[src/rtl/uart_pkg.sv]
// uart_pkg: definitions shared by the UART byte feeder files.
//   UART_DATA_W  - width of one UART data byte
//   feed_state_e - feeder FSM states (idle, launch request, wait for frame end, idle gap)
package uart_pkg;

  localparam int UART_DATA_W = 8;

  typedef enum logic [1:0] {
    FEED_IDLE     = 2'd0,
    FEED_LAUNCH   = 2'd1,
    FEED_WAIT_END = 2'd2,
    FEED_GAP      = 2'd3
  } feed_state_e;

endpackage

[src/rtl/uart_tx_feeder_if.sv]
// uart_tx_feeder_if: the two handshakes around the byte feeder.
//   Producer side   : in_data, in_valid (to feeder), in_ready (from feeder)
//   Transmitter side: tx_start, tx_data (from feeder), tx_busy (to feeder)
//   modport slave  - the feeder's view
//   modport master - the surrounding environment (producer + transmitter)
interface uart_tx_feeder_if;
  import uart_pkg::*;

  logic [UART_DATA_W-1:0] in_data;
  logic                   in_valid;
  logic                   in_ready;
  logic                   tx_start;
  logic [UART_DATA_W-1:0] tx_data;
  logic                   tx_busy;

  modport master (
    output in_data, in_valid, tx_busy,
    input  in_ready, tx_start, tx_data
  );

  modport slave (
    input  in_data, in_valid, tx_busy,
    output in_ready, tx_start, tx_data
  );

endinterface

[src/rtl/uart_byte_fifo.sv]
// uart_byte_fifo: synchronous FIFO, DEPTH entries (power of 2, >= 2) of WIDTH bits.
//   clk, reset     - clock, synchronous active-high reset (empties the FIFO)
//   push, wr_data  - write request and data; ignored when full
//   pop, rd_data   - read request and head entry; ignored when empty
//   count          - registered number of stored entries
//   full           - count == DEPTH
//   empty          - read side has nothing to offer; a freshly written entry
//                    becomes readable one cycle after its write edge
module uart_byte_fifo #(
  parameter int DEPTH = 16,
  parameter int WIDTH = 8
) (
  input  logic                   clk,
  input  logic                   reset,
  input  logic                   push,
  input  logic [WIDTH-1:0]       wr_data,
  input  logic                   pop,
  output logic [WIDTH-1:0]       rd_data,
  output logic [$clog2(DEPTH):0] count,
  output logic                   full,
  output logic                   empty
);

  localparam int AW = $clog2(DEPTH);
  localparam logic [AW:0]   CNT_ZERO = (AW+1)'(1'b0);
  localparam logic [AW:0]   CNT_ONE  = (AW+1)'(1'b1);
  localparam logic [AW:0]   CNT_FULL = (AW+1)'(DEPTH);
  localparam logic [AW-1:0] PTR_ONE  = AW'(1'b1);
  localparam logic [AW-1:0] PTR_ZERO = AW'(1'b0);

  logic [WIDTH-1:0] mem_q [DEPTH];
  logic [AW-1:0]    wr_ptr_q, wr_ptr_d;
  logic [AW-1:0]    rd_ptr_q, rd_ptr_d;
  logic [AW:0]      count_q, count_d;
  logic             avail_q, avail_d;
  logic             push_ok_s, pop_ok_s;

  assign full      = (count_q == CNT_FULL);
  assign empty     = ~avail_q;
  assign count     = count_q;
  assign rd_data   = mem_q[rd_ptr_q];
  assign push_ok_s = push & ~full;
  assign pop_ok_s  = pop & avail_q;

  // Next-state for pointers, occupancy and the read-side availability flag.
  always_comb begin
    wr_ptr_d = wr_ptr_q;
    rd_ptr_d = rd_ptr_q;
    count_d  = count_q;
    if (push_ok_s) begin
      wr_ptr_d = wr_ptr_q + PTR_ONE;   // AW-bit pointers wrap modulo DEPTH
    end else begin
      wr_ptr_d = wr_ptr_q;
    end
    if (pop_ok_s) begin
      rd_ptr_d = rd_ptr_q + PTR_ONE;
    end else begin
      rd_ptr_d = rd_ptr_q;
    end
    case ({push_ok_s, pop_ok_s})
      2'b10:   count_d = count_q + CNT_ONE;
      2'b01:   count_d = count_q - CNT_ONE;
      default: count_d = count_q;
    endcase
    // Availability looks at the count before this edge's write, so a new
    // entry is offered one cycle after it lands (write-to-read latency).
    avail_d = (count_q != CNT_ZERO) && !(pop_ok_s && (count_q == CNT_ONE));
  end

  // Control registers with synchronous reset.
  always_ff @(posedge clk) begin
    if (reset) begin
      wr_ptr_q <= PTR_ZERO;
      rd_ptr_q <= PTR_ZERO;
      count_q  <= CNT_ZERO;
      avail_q  <= 1'b0;
    end else begin
      wr_ptr_q <= wr_ptr_d;
      rd_ptr_q <= rd_ptr_d;
      count_q  <= count_d;
      avail_q  <= avail_d;
    end
  end

  // Storage array; contents need no reset because the pointers gate every read.
  always_ff @(posedge clk) begin
    if (push_ok_s) begin
      mem_q[wr_ptr_q] <= wr_data;
    end
  end

endmodule

[src/rtl/uart_tx_feeder.sv]
// uart_tx_feeder: buffers producer bytes and launches one transmitter frame per byte.
//   clk, reset  - clock, synchronous active-high reset
//   bus (slave) - in_data/in_valid/in_ready producer handshake,
//                 tx_start/tx_data/tx_busy transmitter handshake
//   fifo_count  - bytes currently buffered
//   idle        - FSM idle, FIFO empty and transmitter not busy
//   launch_err  - one-cycle pulse when a launch is abandoned (timeout build only)
// Optional feature macro: UART_TX_FEEDER_TIMEOUT_EN enables the launch timeout
// (LAUNCH_TIMEOUT cycles without tx_busy drops the byte and pulses launch_err).
module uart_tx_feeder
  import uart_pkg::*;
#(
  parameter int DEPTH          = 16,
  parameter int GAP_CYCLES     = 0,
  parameter int LAUNCH_TIMEOUT = 1024
) (
  input  logic                   clk,
  input  logic                   reset,
  uart_tx_feeder_if.slave        bus,
  output logic [$clog2(DEPTH):0] fifo_count,
  output logic                   idle
`ifdef UART_TX_FEEDER_TIMEOUT_EN
  ,
  output logic                   launch_err
`endif
);

  localparam int CW = $clog2(DEPTH) + 1;
  localparam logic [CW-1:0] CNT_ZERO = CW'(1'b0);
  localparam int GW = (GAP_CYCLES > 1) ? $clog2(GAP_CYCLES) : 1;
  localparam logic [GW-1:0] GAP_LAST = GW'(GAP_CYCLES - 1);

  feed_state_e            state_q, state_d;
  logic                   tx_start_q, tx_start_d;
  logic [UART_DATA_W-1:0] tx_data_q, tx_data_d;
  logic [GW-1:0]          gap_cnt_q, gap_cnt_d;
  logic                   pop_s;
  logic                   push_s;
  logic                   fifo_full_s;
  logic                   fifo_empty_s;
  logic [UART_DATA_W-1:0] fifo_rd_data_s;

`ifdef UART_TX_FEEDER_TIMEOUT_EN
  localparam int TW = (LAUNCH_TIMEOUT > 1) ? $clog2(LAUNCH_TIMEOUT) : 1;
  localparam logic [TW-1:0] TO_LAST = TW'(LAUNCH_TIMEOUT - 1);
  logic [TW-1:0] to_cnt_q, to_cnt_d;
  logic          launch_err_q, launch_err_d;
  assign launch_err = launch_err_q;
`else
  localparam int unused_launch_timeout = LAUNCH_TIMEOUT;
`endif

  // A full FIFO refuses even if a pop happens the same edge.
  assign bus.in_ready = ~fifo_full_s;
  assign push_s       = bus.in_valid & ~fifo_full_s;
  assign bus.tx_start = tx_start_q;
  assign bus.tx_data  = tx_data_q;
  assign idle         = (state_q == FEED_IDLE) && (fifo_count == CNT_ZERO) && !bus.tx_busy;

  uart_byte_fifo #(
    .DEPTH (DEPTH),
    .WIDTH (UART_DATA_W)
  ) u_fifo (
    .clk     (clk),
    .reset   (reset),
    .push    (push_s),
    .wr_data (bus.in_data),
    .pop     (pop_s),
    .rd_data (fifo_rd_data_s),
    .count   (fifo_count),
    .full    (fifo_full_s),
    .empty   (fifo_empty_s)
  );

  // Feeder FSM next-state and output decode.
  always_comb begin
    state_d    = state_q;
    tx_start_d = tx_start_q;
    tx_data_d  = tx_data_q;
    gap_cnt_d  = gap_cnt_q;
    pop_s      = 1'b0;
`ifdef UART_TX_FEEDER_TIMEOUT_EN
    to_cnt_d     = to_cnt_q;
    launch_err_d = 1'b0;
`endif
    case (state_q)
      FEED_IDLE: begin
        // tx_busy guard: a frame started before a reset must finish first.
        if (!fifo_empty_s && !bus.tx_busy) begin
          pop_s      = 1'b1;
          tx_data_d  = fifo_rd_data_s;
          tx_start_d = 1'b1;
          state_d    = FEED_LAUNCH;
`ifdef UART_TX_FEEDER_TIMEOUT_EN
          to_cnt_d   = TW'(1'b0);
`endif
        end else begin
          tx_start_d = 1'b0;
        end
      end
      FEED_LAUNCH: begin
        if (bus.tx_busy) begin
          tx_start_d = 1'b0;
          state_d    = FEED_WAIT_END;
        end
`ifdef UART_TX_FEEDER_TIMEOUT_EN
        else if (to_cnt_q == TO_LAST) begin
          // Transmitter never acknowledged: drop this byte, do not retry.
          tx_start_d   = 1'b0;
          launch_err_d = 1'b1;
          state_d      = FEED_IDLE;
        end else begin
          to_cnt_d = to_cnt_q + TW'(1'b1);
        end
`else
        else begin
          tx_start_d = 1'b1;
        end
`endif
      end
      FEED_WAIT_END: begin
        if (!bus.tx_busy) begin
          if (GAP_CYCLES > 0) begin
            gap_cnt_d = GW'(1'b0);
            state_d   = FEED_GAP;
          end else begin
            state_d = FEED_IDLE;
          end
        end else begin
          state_d = FEED_WAIT_END;
        end
      end
      FEED_GAP: begin
        if (gap_cnt_q == GAP_LAST) begin
          state_d = FEED_IDLE;
        end else begin
          gap_cnt_d = gap_cnt_q + GW'(1'b1);
        end
      end
      default: begin
        state_d    = FEED_IDLE;
        tx_start_d = 1'b0;
      end
    endcase
  end

  // Feeder FSM state and registered transmitter outputs.
  always_ff @(posedge clk) begin
    if (reset) begin
      state_q    <= FEED_IDLE;
      tx_start_q <= 1'b0;
      tx_data_q  <= {UART_DATA_W{1'b0}};
      gap_cnt_q  <= GW'(1'b0);
`ifdef UART_TX_FEEDER_TIMEOUT_EN
      to_cnt_q     <= TW'(1'b0);
      launch_err_q <= 1'b0;
`endif
    end else begin
      state_q    <= state_d;
      tx_start_q <= tx_start_d;
      tx_data_q  <= tx_data_d;
      gap_cnt_q  <= gap_cnt_d;
`ifdef UART_TX_FEEDER_TIMEOUT_EN
      to_cnt_q     <= to_cnt_d;
      launch_err_q <= launch_err_d;
`endif
    end
  end

endmodule

[src/flat_wrapper.sv]
// flat-port wrapper written by rule: the top's interface ports become plain ports
module uart_tx_feeder_flat import uart_pkg::*;
#(
  parameter int DEPTH          = 16,
  parameter int GAP_CYCLES     = 0,
  parameter int LAUNCH_TIMEOUT = 1024
)
  (clk, reset, fifo_count, idle, bus_in_data, bus_in_valid, bus_tx_busy, bus_in_ready, bus_tx_start, bus_tx_data);
  uart_tx_feeder_if bus_i ();
  input  logic clk;
  input  logic reset;
  output logic [$clog2(DEPTH):0] fifo_count;
  output logic idle;
  input wire logic [$bits(bus_i.in_data)-1:0] bus_in_data;
  input wire logic [$bits(bus_i.in_valid)-1:0] bus_in_valid;
  input wire logic [$bits(bus_i.tx_busy)-1:0] bus_tx_busy;
  output wire logic [$bits(bus_i.in_ready)-1:0] bus_in_ready;
  output wire logic [$bits(bus_i.tx_start)-1:0] bus_tx_start;
  output wire logic [$bits(bus_i.tx_data)-1:0] bus_tx_data;
  assign bus_i.in_data = bus_in_data;
  assign bus_i.in_valid = bus_in_valid;
  assign bus_i.tx_busy = bus_tx_busy;
  assign bus_in_ready = bus_i.in_ready;
  assign bus_tx_start = bus_i.tx_start;
  assign bus_tx_data = bus_i.tx_data;
  uart_tx_feeder #(.DEPTH(DEPTH), .GAP_CYCLES(GAP_CYCLES), .LAUNCH_TIMEOUT(LAUNCH_TIMEOUT)) u_core (.clk(clk), .reset(reset), .bus(bus_i), .fifo_count(fifo_count), .idle(idle));
endmodule
[config.mk]
export PLATFORM = asap7
export DESIGN_NAME = uart_tx_feeder_flat
export DESIGN_NICKNAME = d
export VERILOG_FILES = /design/src/rtl/uart_pkg.sv /design/src/rtl/uart_tx_feeder_if.sv /design/src/rtl/uart_byte_fifo.sv /design/src/rtl/uart_tx_feeder.sv /design/src/flat_wrapper.sv
export SDC_FILE = /design/constraint.sdc
export NUM_CORES = 1
export LEC_CHECK = 0
export ABC_CLOCK_PERIOD_IN_PS = 335
export BUFFER_PORTS_ARGS = -buffer_cell BUFx4_ASAP7_75t_R
export CAP_MARGIN = 20
export CORE_ASPECT_RATIO = 0.8
export CORE_MARGIN = 2
export CORE_UTILIZATION = 57
export CORNER = BC
export CTS_CLUSTER_SIZE = 28
export DETAILED_ROUTE_END_ITERATION = 10
export PLACE_DENSITY_LB_ADDON = 0.1
export SLEW_MARGIN = 20
export SYNTH_ARGS = -nofsm -noshare
export SYNTH_HDL_FRONTEND = slang
export SYNTH_HIERARCHICAL = 1
export SYNTH_MINIMUM_KEEP_SIZE = 0
export SYNTH_SLANG_ARGS = --single-unit
[constraint.sdc]
# times in ps, capacitances in fF
create_clock -name clk -period 335 [get_ports clk]
set_input_delay 83.75 -clock clk [delete_from_list [all_inputs] [get_ports clk]]
set_output_delay 83.75 -clock clk [all_outputs]
set_load 2 [all_outputs]
==> flow_summary.toml, run 1 <==
[synth]
syn_inst = 861
ys_seq_area_frac = 0.417
synthFlopType = "DFFHQNx1"
ys_ff_latch = 158
async_reset_ff_frac = 0
synth.avg_cell_area_um2 = 0.128
yosysTopAreaCell = "DFFHQNx1"
ys_types = 33
synth.top_cell.area_share = 0.417
syn_nets = 873
ys_warn_count = 34
synthesis.area_um2 = 111
ys_top_cells_by_area = "DFFHQNx1 (42%), AO21x1 (8.9%), NOR2x1 (8.1%), NAND2x1 (7.5%), OA211x2 (6.9%)"

[placed_design]
routabilityCongestion = 0.576
dpl.hpwl_um = 1380
io_buffer_count = 27
placed_cells = 923

[critical_path]
cp-end-kind = "primary output"
max_stage_delay_ps = 51
path_cells = "INVx2, OR5x1, INVx1, AND3x1, BUFx4"
critPathBufInv = 3
criticalPathCategory = "reg2out"
cp.required_ps = 251
crit_family = "simple AND/OR/NAND/NOR gates"
r2r_start = "u_core/u_fifo/count[3]$_SDFFE_PP0P_"
start_kind = "flip-flop"
slowest_stage = "DFFHQNx1"
startpoint = "u_core/u_fifo/count[4]$_SDFFE_PP0P_"
cp.arrival_ps = 214
worstPathMaxFanout = 8

[layout]
multi_input_area_um2 = 53.4
antenna_cells = 0
fin_nets = 864
final_cells = 955
final.fill_count = 989
drive_gt1_frac = 0.288
ff_latch_area_um2 = 46.1
area_growth_pct = 4.31

[floorplan]
num_rows = 45
core_area_um2 = 188
die_h_um = 16.5
chipWidth_um = 19.6
start_util = 0.587
num_io_pins = 28
die-area_um2 = 322

[clocking]
postCtsSetupRepairBufs = 0
root_buffer = "BUFx4"
hold_buffers = 0
clock_latency_ps = 62
numCtsBuffers = 17
clock_path_buffers = 2
cts_tree = "done"
clock-sinks = 158
cts_resized = 0
cts.clk_slew.worst_paths_ps = 13
htreeDepth = 4

[power]
leakage_nw = 77.9
vdd_ir_drop_max_uv = 5840
power.density_nw_per_um2 = 16700

[sta]
report.final.slew_viol_count = 0
setup-violations-final = 0
worstMarginPinSlew_ps = 139
period_needed_ps = 298
relSlewSlack = 0.566
worst_clock_skew_ps = 3.98
rsz0062_at_grt = "false"
finalHoldViolCount = 0
clock.fmax_ghz = 3.36
tns_ps = 0
fin_crit_sh = 0.888

[routing]
vias_per_cell = 7.30
vias = 6973
drt-total-wl_um = 2040
ant_nets = 0
wire_per_inst_um = 2.13
drtPass1Iterations = 4
drc = 0
drtIter0Drc = 169

[global_routing]
overflow = 0
grt_pass1_vias = 6270
grt_max_degree = 49
grt_pass1_wl_um = 3190
grt_usage = 0.0768

[run]
maxCapViolations = 0

[run_status]
status = "completed"

[min_path]
hp-start = "reset"
worstHoldPathType = "in2reg"
-- final cells by class --
cell class                 count  share of cell area
tap                           90              0.0227
inverter                      86              0.0335
sequential                   158               0.399
multi-input combinational    549               0.463
timing repair buffer          40              0.0347
clock inverter                10             0.00783
clock buffer                  22              0.0390
-- synth_stat cells, types with 11 or more instances --
cell type  instances
BUFx6f            19
AND3x1            18
OR2x2             18
OAI21x1           11
NOR2x1           103
AO21x1           112
NAND2x1           95
INVx1             80
OA211x2           65
OR3x1             17
AND2x2            14
BUFx2             38
AO21x2            11
DFFHQNx1         158
OA21x2            44
-- power by group --
group          switching, mW  leakage [nW]  internal, mW
Clock                  0.299          4.98         0.395
Combinational          0.133          51.1         0.188
Sequential            0.0647          21.8         0.846
-- layout by cell type, fill, tap and decap left out, types with 5 or more instances in the layout --
| cell | netlist | routed |
|---|---|---|
| INVx2 | 5 | 5 |
| XNOR2x2 | 5 | 5 |
| INVx3 | 1 | 6 |
| OA21x2 | 44 | 44 |
| AND4x2 | 6 | 6 |
| AO21x1 | 112 | 112 |
| AO21x2 | 11 | 11 |
| NOR2x1 | 103 | 103 |
| AND2x2 | 14 | 14 |
| OAI21x1 | 11 | 11 |
| OA211x2 | 65 | 65 |
| BUFx10 | 0 | 16 |
| AND4x1 | 5 | 5 |
| NAND2x1 | 95 | 95 |
| OR3x1 | 17 | 17 |
| DFFHQNx1 | 158 | 157 |
| OR4x1 | 6 | 6 |
| OR2x2 | 18 | 18 |
| BUFx4 | 0 | 28 |
| AND3x1 | 18 | 18 |
| INVx1 | 80 | 80 |
| BUFx3 | 4 | 11 |
-- routing by layer --
layer  vias to the layer above  wire (um)  part of all wire  GRT usage
M1                        2837          -                 -          -
M2                        3772        907              0.45      0.188
M3                         321        924              0.45      0.146
M4                          43        150             0.074     0.0223
M5                           0         53             0.026     0.0179
M6                           0          0                 0          0
M7                           -          0                 0          0
-- cell families (layout without fill, tap and decap cells) --
family / Yosys count / count (layout) / share of synthesized area
AND/OR/NAND/NOR: 287 / 287 / 0.238
XOR/XNOR: 7 / 7 / 0.0101
buffers and inverters: 154 / 158 / 0.101
AO/OA/AOI/OAI: 255 / 255 / 0.235
flip-flops: 158 / 158 / 0.417
-- state kept, by name, summed over array words and instances (netlist names), named ones only --
signal / flops
u_core/u_fifo/rd_ptr_q: 4
u_core/u_fifo/mem_q: 128
u_core/bus.tx_data: 8
u_core/u_fifo/wr_ptr_q: 4
u_core/state_q: 2
u_core/u_fifo/count: 5
u_core/u_fifo/avail_q: 1
u_core/gap_cnt_q: 1
u_core/bus.tx_start: 1
-- path summary, 6_finish.rpt --
| check | end | slack [ps] | depth (start not counted) |
|---|---|---|---|
| worst max-delay path | idle | 37 | 5 |
| worst min-delay path | u_core/u_fifo/count[4]$_SDFFE_PP0P_ | 37 | 2 |
| worst max register to register | u_core/u_fifo/mem_q[15][0]$_DFFE_PP_ | 38 | 9 |
| worst min register to register | u_core/u_fifo/mem_q[1][6]$_DFFE_PP_ | 45 | 2 |
-- through the flow --
stage          area, um2  setup slack [ps]   util  hold slack, ps  total power, mW
4_1_cts              115              37.8  0.613            35.4             1.93
6_report             115              37.5  0.613            37.2             1.93
3_5_place_dp         110              41.2  0.584            44.8             1.25
2_1_floorplan        111              58.2      -            43.9             1.21
3_3_place_gp         110              47.6  0.584            45.0             1.25
5_1_grt              115              29.4  0.613            33.5             1.97
No activity file was read; power rests on OpenSTA's default activity.
==> inputs of run 2 (changes only) <==
--- a/config.mk
+++ b/config.mk
@@ -18,6 +18,4 @@
 export SLEW_MARGIN = 20
 export SYNTH_ARGS = -nofsm -noshare
 export SYNTH_HDL_FRONTEND = slang
-export SYNTH_HIERARCHICAL = 1
-export SYNTH_MINIMUM_KEEP_SIZE = 0
 export SYNTH_SLANG_ARGS = --single-unit
==> run 2 against run 1 <==
  * First-iteration DRC count rose by 60%
  * Power rose by 11%
  * Worst setup slack got worse by 2.7 ps
  * Die area fell by 2.5%
  * Combinational power rose by 49%
  * Cell area fell by 2.2%
  * Clock skew rose by 0.11 ps
  * Hold slack got worse by 0.96 ps
  * Critical endpoint unchanged
  * Largest cell class unchanged
==> flow_summary.toml, run 2 <==
[run_status]
status = "completed"

[critical_path]
startpoint = "u_core.u_fifo.count[2]$_SDFFE_PP0P_"
reg2reg_depth = 5
r2r_slack_ps = 81
cp.arrival_ps = 216
criticalPathCategory = "reg2out"
cp-endpoint = "idle"
r2r_start = "u_core.u_fifo.count[2]$_SDFFE_PP0P_"
start_kind = "flip-flop"
r2r_end = "u_core.u_fifo.mem_q[5][7]$_DFFE_PP_"
worstPathMaxFanout = 9
cp.required_ps = 251
cp-end-kind = "primary output"

[synth]
synth.avg_cell_area_um2 = 0.130
syn_nets = 836
yosysTopAreaCell = "DFFHQNx1"
synthesis.area_um2 = 107
synth.top_cell.area_share = 0.420
ys_types = 33
synth_common_cells = "DFFHQNx1 (154), AO21x1 (115), NOR2x1 (101), NAND2x1 (70), INVx1 (63)"
syn_inst = 824
yosysMostFrequentCell = "DFFHQNx1"
async_reset_ff_frac = 0
synthFlopType = "DFFHQNx1"
ys_warn_count = 1
ys_seq_area_frac = 0.420
ys_top_cells_by_area = "DFFHQNx1 (42%), AO21x1 (9.4%), NOR2x1 (8.3%), NAND2x1 (5.7%), AND2x2 (4.2%)"
ys_ff_latch = 154

[layout]
area_growth_pct = 5.46
fin_nets = 826
antenna_cells = 0
drive_gt1_frac = 0.301
top_register = "u_core.u_fifo.mem_q"
final_cell_mix = "DFFHQNx1 (154), AO21x1 (115), NOR2x1 (101)"
final.fill_count = 904
fin_area_um2 = 113
largest_register_ffs = 128
final_cells = 915
final_common_cell = "DFFHQNx1"

[run]
maxCapViolations = 0

[power]
power.density_nw_per_um2 = 19000
leakage_nw = 74.7
vdd_ir_drop_max_uv = 9480
p_total_mw = 2.14

[sta]
worstMarginPinSlew_ps = 122
fin_crit_sh = 0.896
relSlewSlack = 0.618
period_needed_ps = 300
worst_clock_skew_ps = 4.09
setup-violations-final = 0
report.final.slew_viol_count = 0
finalHoldViolCount = 0
clock.fmax_ghz = 3.33
tns_ps = 0
rsz0062_at_grt = "false"

[clocking]
root_buffer = "BUFx4"
numCtsBuffers = 17
cts.clk_slew.worst_paths_ps = 14
htreeDepth = 4
clock_latency_ps = 63
clock-sinks = 154
cts_resized = 0
clock_path_buffers = 2
hold_buffers = 0
cts_tree = "done"
postCtsSetupRepairBufs = 0

[placed_design]
routabilityCongestion = 0.575
placed_cells = 883
io_buffer_count = 27
dpl.hpwl_um = 1400
placed_cell_area_um2 = 107

[global_routing]
overflow = 0
grt_pass1_vias = 6409
grt_usage = 0.0834
grt_pass1_wl_um = 3340
grt_max_degree = 57

[floorplan]
start_util = 0.591
die-area_um2 = 314
chipWidth_um = 19.3
num_rows = 44
num_io_pins = 28
core_area_um2 = 181
die_h_um = 16.3

[routing]
vias_per_cell = 7.69
drtIter0Drc = 270
ant_nets = 0
drc = 0
drt-total-wl_um = 2110
vias = 7037
wire_per_inst_um = 2.31
drtPass1Iterations = 4

[min_path]
worstHoldPathType = "reg2reg"
-- run 2: final cells by class --
cell class              instances  area (um2)  share of cell area
inverters                      65        2.87              0.0255
repair buffers                 37        3.63              0.0322
well taps                      88        2.57              0.0227
clock inverters                 6       0.525             0.00465
flip-flops and latches        154        44.9               0.398
clock buffers                  26        5.23              0.0464
multi-input cells             539        53.1               0.471
-- run 2: kinds of logic after synthesis --
logic type / share of synthesized area
flops: 0.420
simple gates: 0.240
buf+inv: 0.0839
xor+xnor: 0.00899
compound gates: 0.247
-- run 2: critical path, cell delays in order, from the launching register on --
cell      delay [ps]
DFFHQNx1          59
AND4x2            41
AND5x1            31
BUFx4             19
-- run 2: per-stage QoR --
stage / hold WS [ps] / setup slack (ps) / utilization
2_1_floorplan: 34.3 / 95.5 / -
4_1_cts: 36.3 / 33.7 / 0.624
3_5_place_dp: 35.9 / 53.2 / 0.592
6_report: 36.2 / 34.8 / 0.624
5_1_grt: 37.3 / 27.8 / 0.624
3_3_place_gp: 35.1 / 55.2 / 0.592
-- run 2: worst min path at each step --
| stage | startpoint | end | slack (ps) | cells past startpoint |
|---|---|---|---|---|
| 2_1_floorplan | u_core.u_fifo.mem_q[12][2]$_DFFE_PP_ | u_core.u_fifo.mem_q[12][2]$_DFFE_PP_ | 34 | 1 |
| 3_3_place_gp | u_core.u_fifo.mem_q[12][3]$_DFFE_PP_ | u_core.u_fifo.mem_q[12][3]$_DFFE_PP_ | 35 | 1 |
| 3_5_place_dp | u_core.u_fifo.mem_q[12][3]$_DFFE_PP_ | u_core.u_fifo.mem_q[12][3]$_DFFE_PP_ | 36 | 1 |
| 4_1_cts | u_core.u_fifo.mem_q[12][3]$_DFFE_PP_ | u_core.u_fifo.mem_q[12][3]$_DFFE_PP_ | 36 | 1 |
| 5_1_grt | u_core.u_fifo.mem_q[12][3]$_DFFE_PP_ | u_core.u_fifo.mem_q[12][3]$_DFFE_PP_ | 37 | 1 |
| 6_report | u_core.u_fifo.mem_q[12][2]$_DFFE_PP_ | u_core.u_fifo.mem_q[12][2]$_DFFE_PP_ | 36 | 1 |
-- run 2: per-layer routing --
layer | global-route usage | routed length, um
M7 | 0 | 0
M6 | 0 | 0
M5 | 0.0154 | 30
M4 | 0.0305 | 208
M3 | 0.163 | 1020
M2 | 0.196 | 853
-- run 2: where the power goes --
| part | switching (mW) | internal (mW) |
|---|---|---|
| clock | 0.284 | 0.447 |
| combinational | 0.205 | 0.273 |
| sequential | 0.0805 | 0.856 |
| total | 0.569 | 1.58 |
==> inputs of run 3 (changes only) <==
--- a/config.mk
+++ b/config.mk
@@ -5,7 +5,7 @@
 export SDC_FILE = /design/constraint.sdc
 export NUM_CORES = 1
 export LEC_CHECK = 0
-export ABC_CLOCK_PERIOD_IN_PS = 335
+export ABC_AREA = 1
 export BUFFER_PORTS_ARGS = -buffer_cell BUFx4_ASAP7_75t_R
 export CAP_MARGIN = 20
 export CORE_ASPECT_RATIO = 0.8
==> run 3 against run 2 <==
  * Global-route usage fell by 0.18 points
  * Clock skew grew 0.50 ps
  * Clock power shrank 10%
  * Cell count increased by 8.6%
  * First-iteration DRC count down 61%
  * Largest cell class unchanged
==> flow_summary.toml, run 3 <==
[floorplan]
num_rows = 46
die-area_um2 = 333
start_util = 0.587
core_area_um2 = 197
num_io_pins = 28
die_h_um = 16.7
chipWidth_um = 19.9

[sta]
rsz0062_at_grt = "false"
relSlewSlack = 0.580
hold_slack_ps = 38.7
worstMarginPinSlew_ps = 134
clock.fmax_ghz = 3.49
period_needed_ps = 286
fin_crit_sh = 0.855
setup-violations-final = 0
setup_slack_ps = 48.6
worst_clock_skew_ps = 4.58
tns_ps = 0
finalHoldViolCount = 0
report.final.slew_viol_count = 0

[routing]
vias_per_cell = 7.28
drtIter0Drc = 104
wire_per_inst_um = 2.22
vias = 7232
ant_nets = 0
drt-total-wl_um = 2210
drtPass1Iterations = 3
drc = 0

[clocking]
cts_resized = 0
cts.clk_slew.worst_paths_ps = 12
numCtsBuffers = 17
htreeDepth = 4
cts_tree = "done"
clock_path_buffers = 2
hold_buffers = 0
root_buffer = "BUFx4"
clock-sinks = 154
postCtsSetupRepairBufs = 0
clock_latency_ps = 63

[placed_design]
placed_cell_area_um2 = 117
io_buffer_count = 27
preCtsSetupSlack_ps = 71.2
routabilityCongestion = 0.556
dpl.hpwl_um = 1530

[critical_path]
cp-end-kind = "primary output"
cp.required_ps = 251
start_kind = "flip-flop"
criticalPathCategory = "reg2out"
worstPathMaxFanout = 5
cp.arrival_ps = 203

[layout]
largest_register_ffs = 128
final_util = 0.620
top_register = "u_core.u_fifo.mem_q"
area_growth_pct = 5.60
final.fill_count = 1015
fin_area_um2 = 122
antenna_cells = 0
drive_gt1_frac = 0.289
fin_nets = 902
final_cell_mix = "NAND2x1 (177), DFFHQNx1 (153), OA21x2 (138)"
final_common_cell = "NAND2x1"

[synth]
ys_types = 26
synth.avg_cell_area_um2 = 0.130
synthFlopType = "DFFHQNx1"
yosysTopAreaCell = "DFFHQNx1"
synth_common_cells = "NAND2x1 (177), DFFHQNx1 (154), OA21x2 (138), INVx1 (106), AOI21x1 (87)"
ys_seq_area_frac = 0.389
ys_ff_latch = 154
syn_inst = 886
yosysMostFrequentCell = "NAND2x1"
async_reset_ff_frac = 0
synthesis.area_um2 = 115
ys_top_cells_by_area = "DFFHQNx1 (39%), NAND2x1 (13%), OA21x2 (12%), AOI21x1 (8.8%), OAI21x1 (4.3%)"
synth.top_cell.area_share = 0.389
ys_warn_count = 1
syn_nets = 898

[power]
netSwitchingFraction = 0.282
p_clk_frac = 0.336
power.density_nw_per_um2 = 16000
switching_power_mw = 0.550
pwr-share-seq = 0.449
combPwrFrac = 0.215
intPower_mw = 1.40
leakage_nw = 83.4
vdd_ir_drop_max_uv = 7360

[global_routing]
grt_usage = 0.0816
grt_pass1_wl_um = 3470
grt.busiest_layer = "M2"
grt_max_degree = 41
grt_pass1_vias = 6600
grtUsagem2 = 0.200
grt.m3_usage = 0.161
overflow = 0
grt_use_m4 = 0.0182

[run]
maxCapViolations = 0

[run_status]
status = "completed"

[min_path]
worstHoldPathType = "reg2reg"
-- run 3: worst paths after layout --
path,depth (start not counted),from,endpoint,slack (ps)
min,1,u_core.gap_cnt_q$_SDFFE_PP0P_,u_core.gap_cnt_q$_SDFFE_PP0P_,39
max reg2reg,7,u_core.u_fifo.count[0]$_SDFFE_PP0P_,u_core.u_fifo.mem_q[6][2]$_DFFE_PP_,81
max,5,u_core.u_fifo.count[0]$_SDFFE_PP0P_,bus_in_ready,49
min reg2reg,1,u_core.gap_cnt_q$_SDFFE_PP0P_,u_core.gap_cnt_q$_SDFFE_PP0P_,39
-- run 3: power groups by stage --
| stage | sequential, mW | combinational [mW] | clock, mW |
|---|---|---|---|
| floorplan | 0.891 | 0.370 | 0 |
| global placement | 0.900 | 0.413 | 0 |
| detailed placement | 0.900 | 0.418 | 0 |
| CTS | 0.878 | 0.420 | 0.658 |
| global route | 0.881 | 0.438 | 0.680 |
| finish | 0.877 | 0.419 | 0.655 |
-- run 3: layout make-up --
class / count / area [um2] / share of cell area
repair buffers: 38 / 3.78 / 0.0310
well taps: 92 / 2.68 / 0.0220
inverters: 106 / 4.64 / 0.0381
flip-flops and latches: 154 / 44.9 / 0.369
clock inverters: 5 / 0.365 / 0.00299
clock buffers: 26 / 4.68 / 0.0384
multi-input cells: 573 / 60.8 / 0.499
-- run 3: per-stage QoR --
step | power (mW) | cells
finish | 1.95 | 994
floorplan | 1.26 | 886
CTS | 1.96 | 994
detailed placement | 1.32 | 963
global route | 2.00 | 994
global placement | 1.31 | 963
-- run 3: critical path, cell delays in order, from the launching register on --
cell	delay (ps)
DFFHQNx1	55
NAND2x2	26
NOR2x2	15
AND2x2	17
INVx1	7
BUFx4	19
-- run 3: logic make-up (layout without fill, tap and decap cells) --
kind of cell	count (synthesis)	in the layout	share of synthesized area
DFF	154	154	0.389
AOI/OAI and AO/OA	296	296	0.280
buffers and inverters	159	175	0.0840
xor gates and xnor gates	7	7	0.00973
and+or+nand+nor	270	270	0.236
-- run 3: per-layer routing --
layer	up-vias	wire (um)
M1	2841	-
M2	4050	936
M3	309	1070
M4	32	168
M5	0	36
M6	0	0
M7	-	0
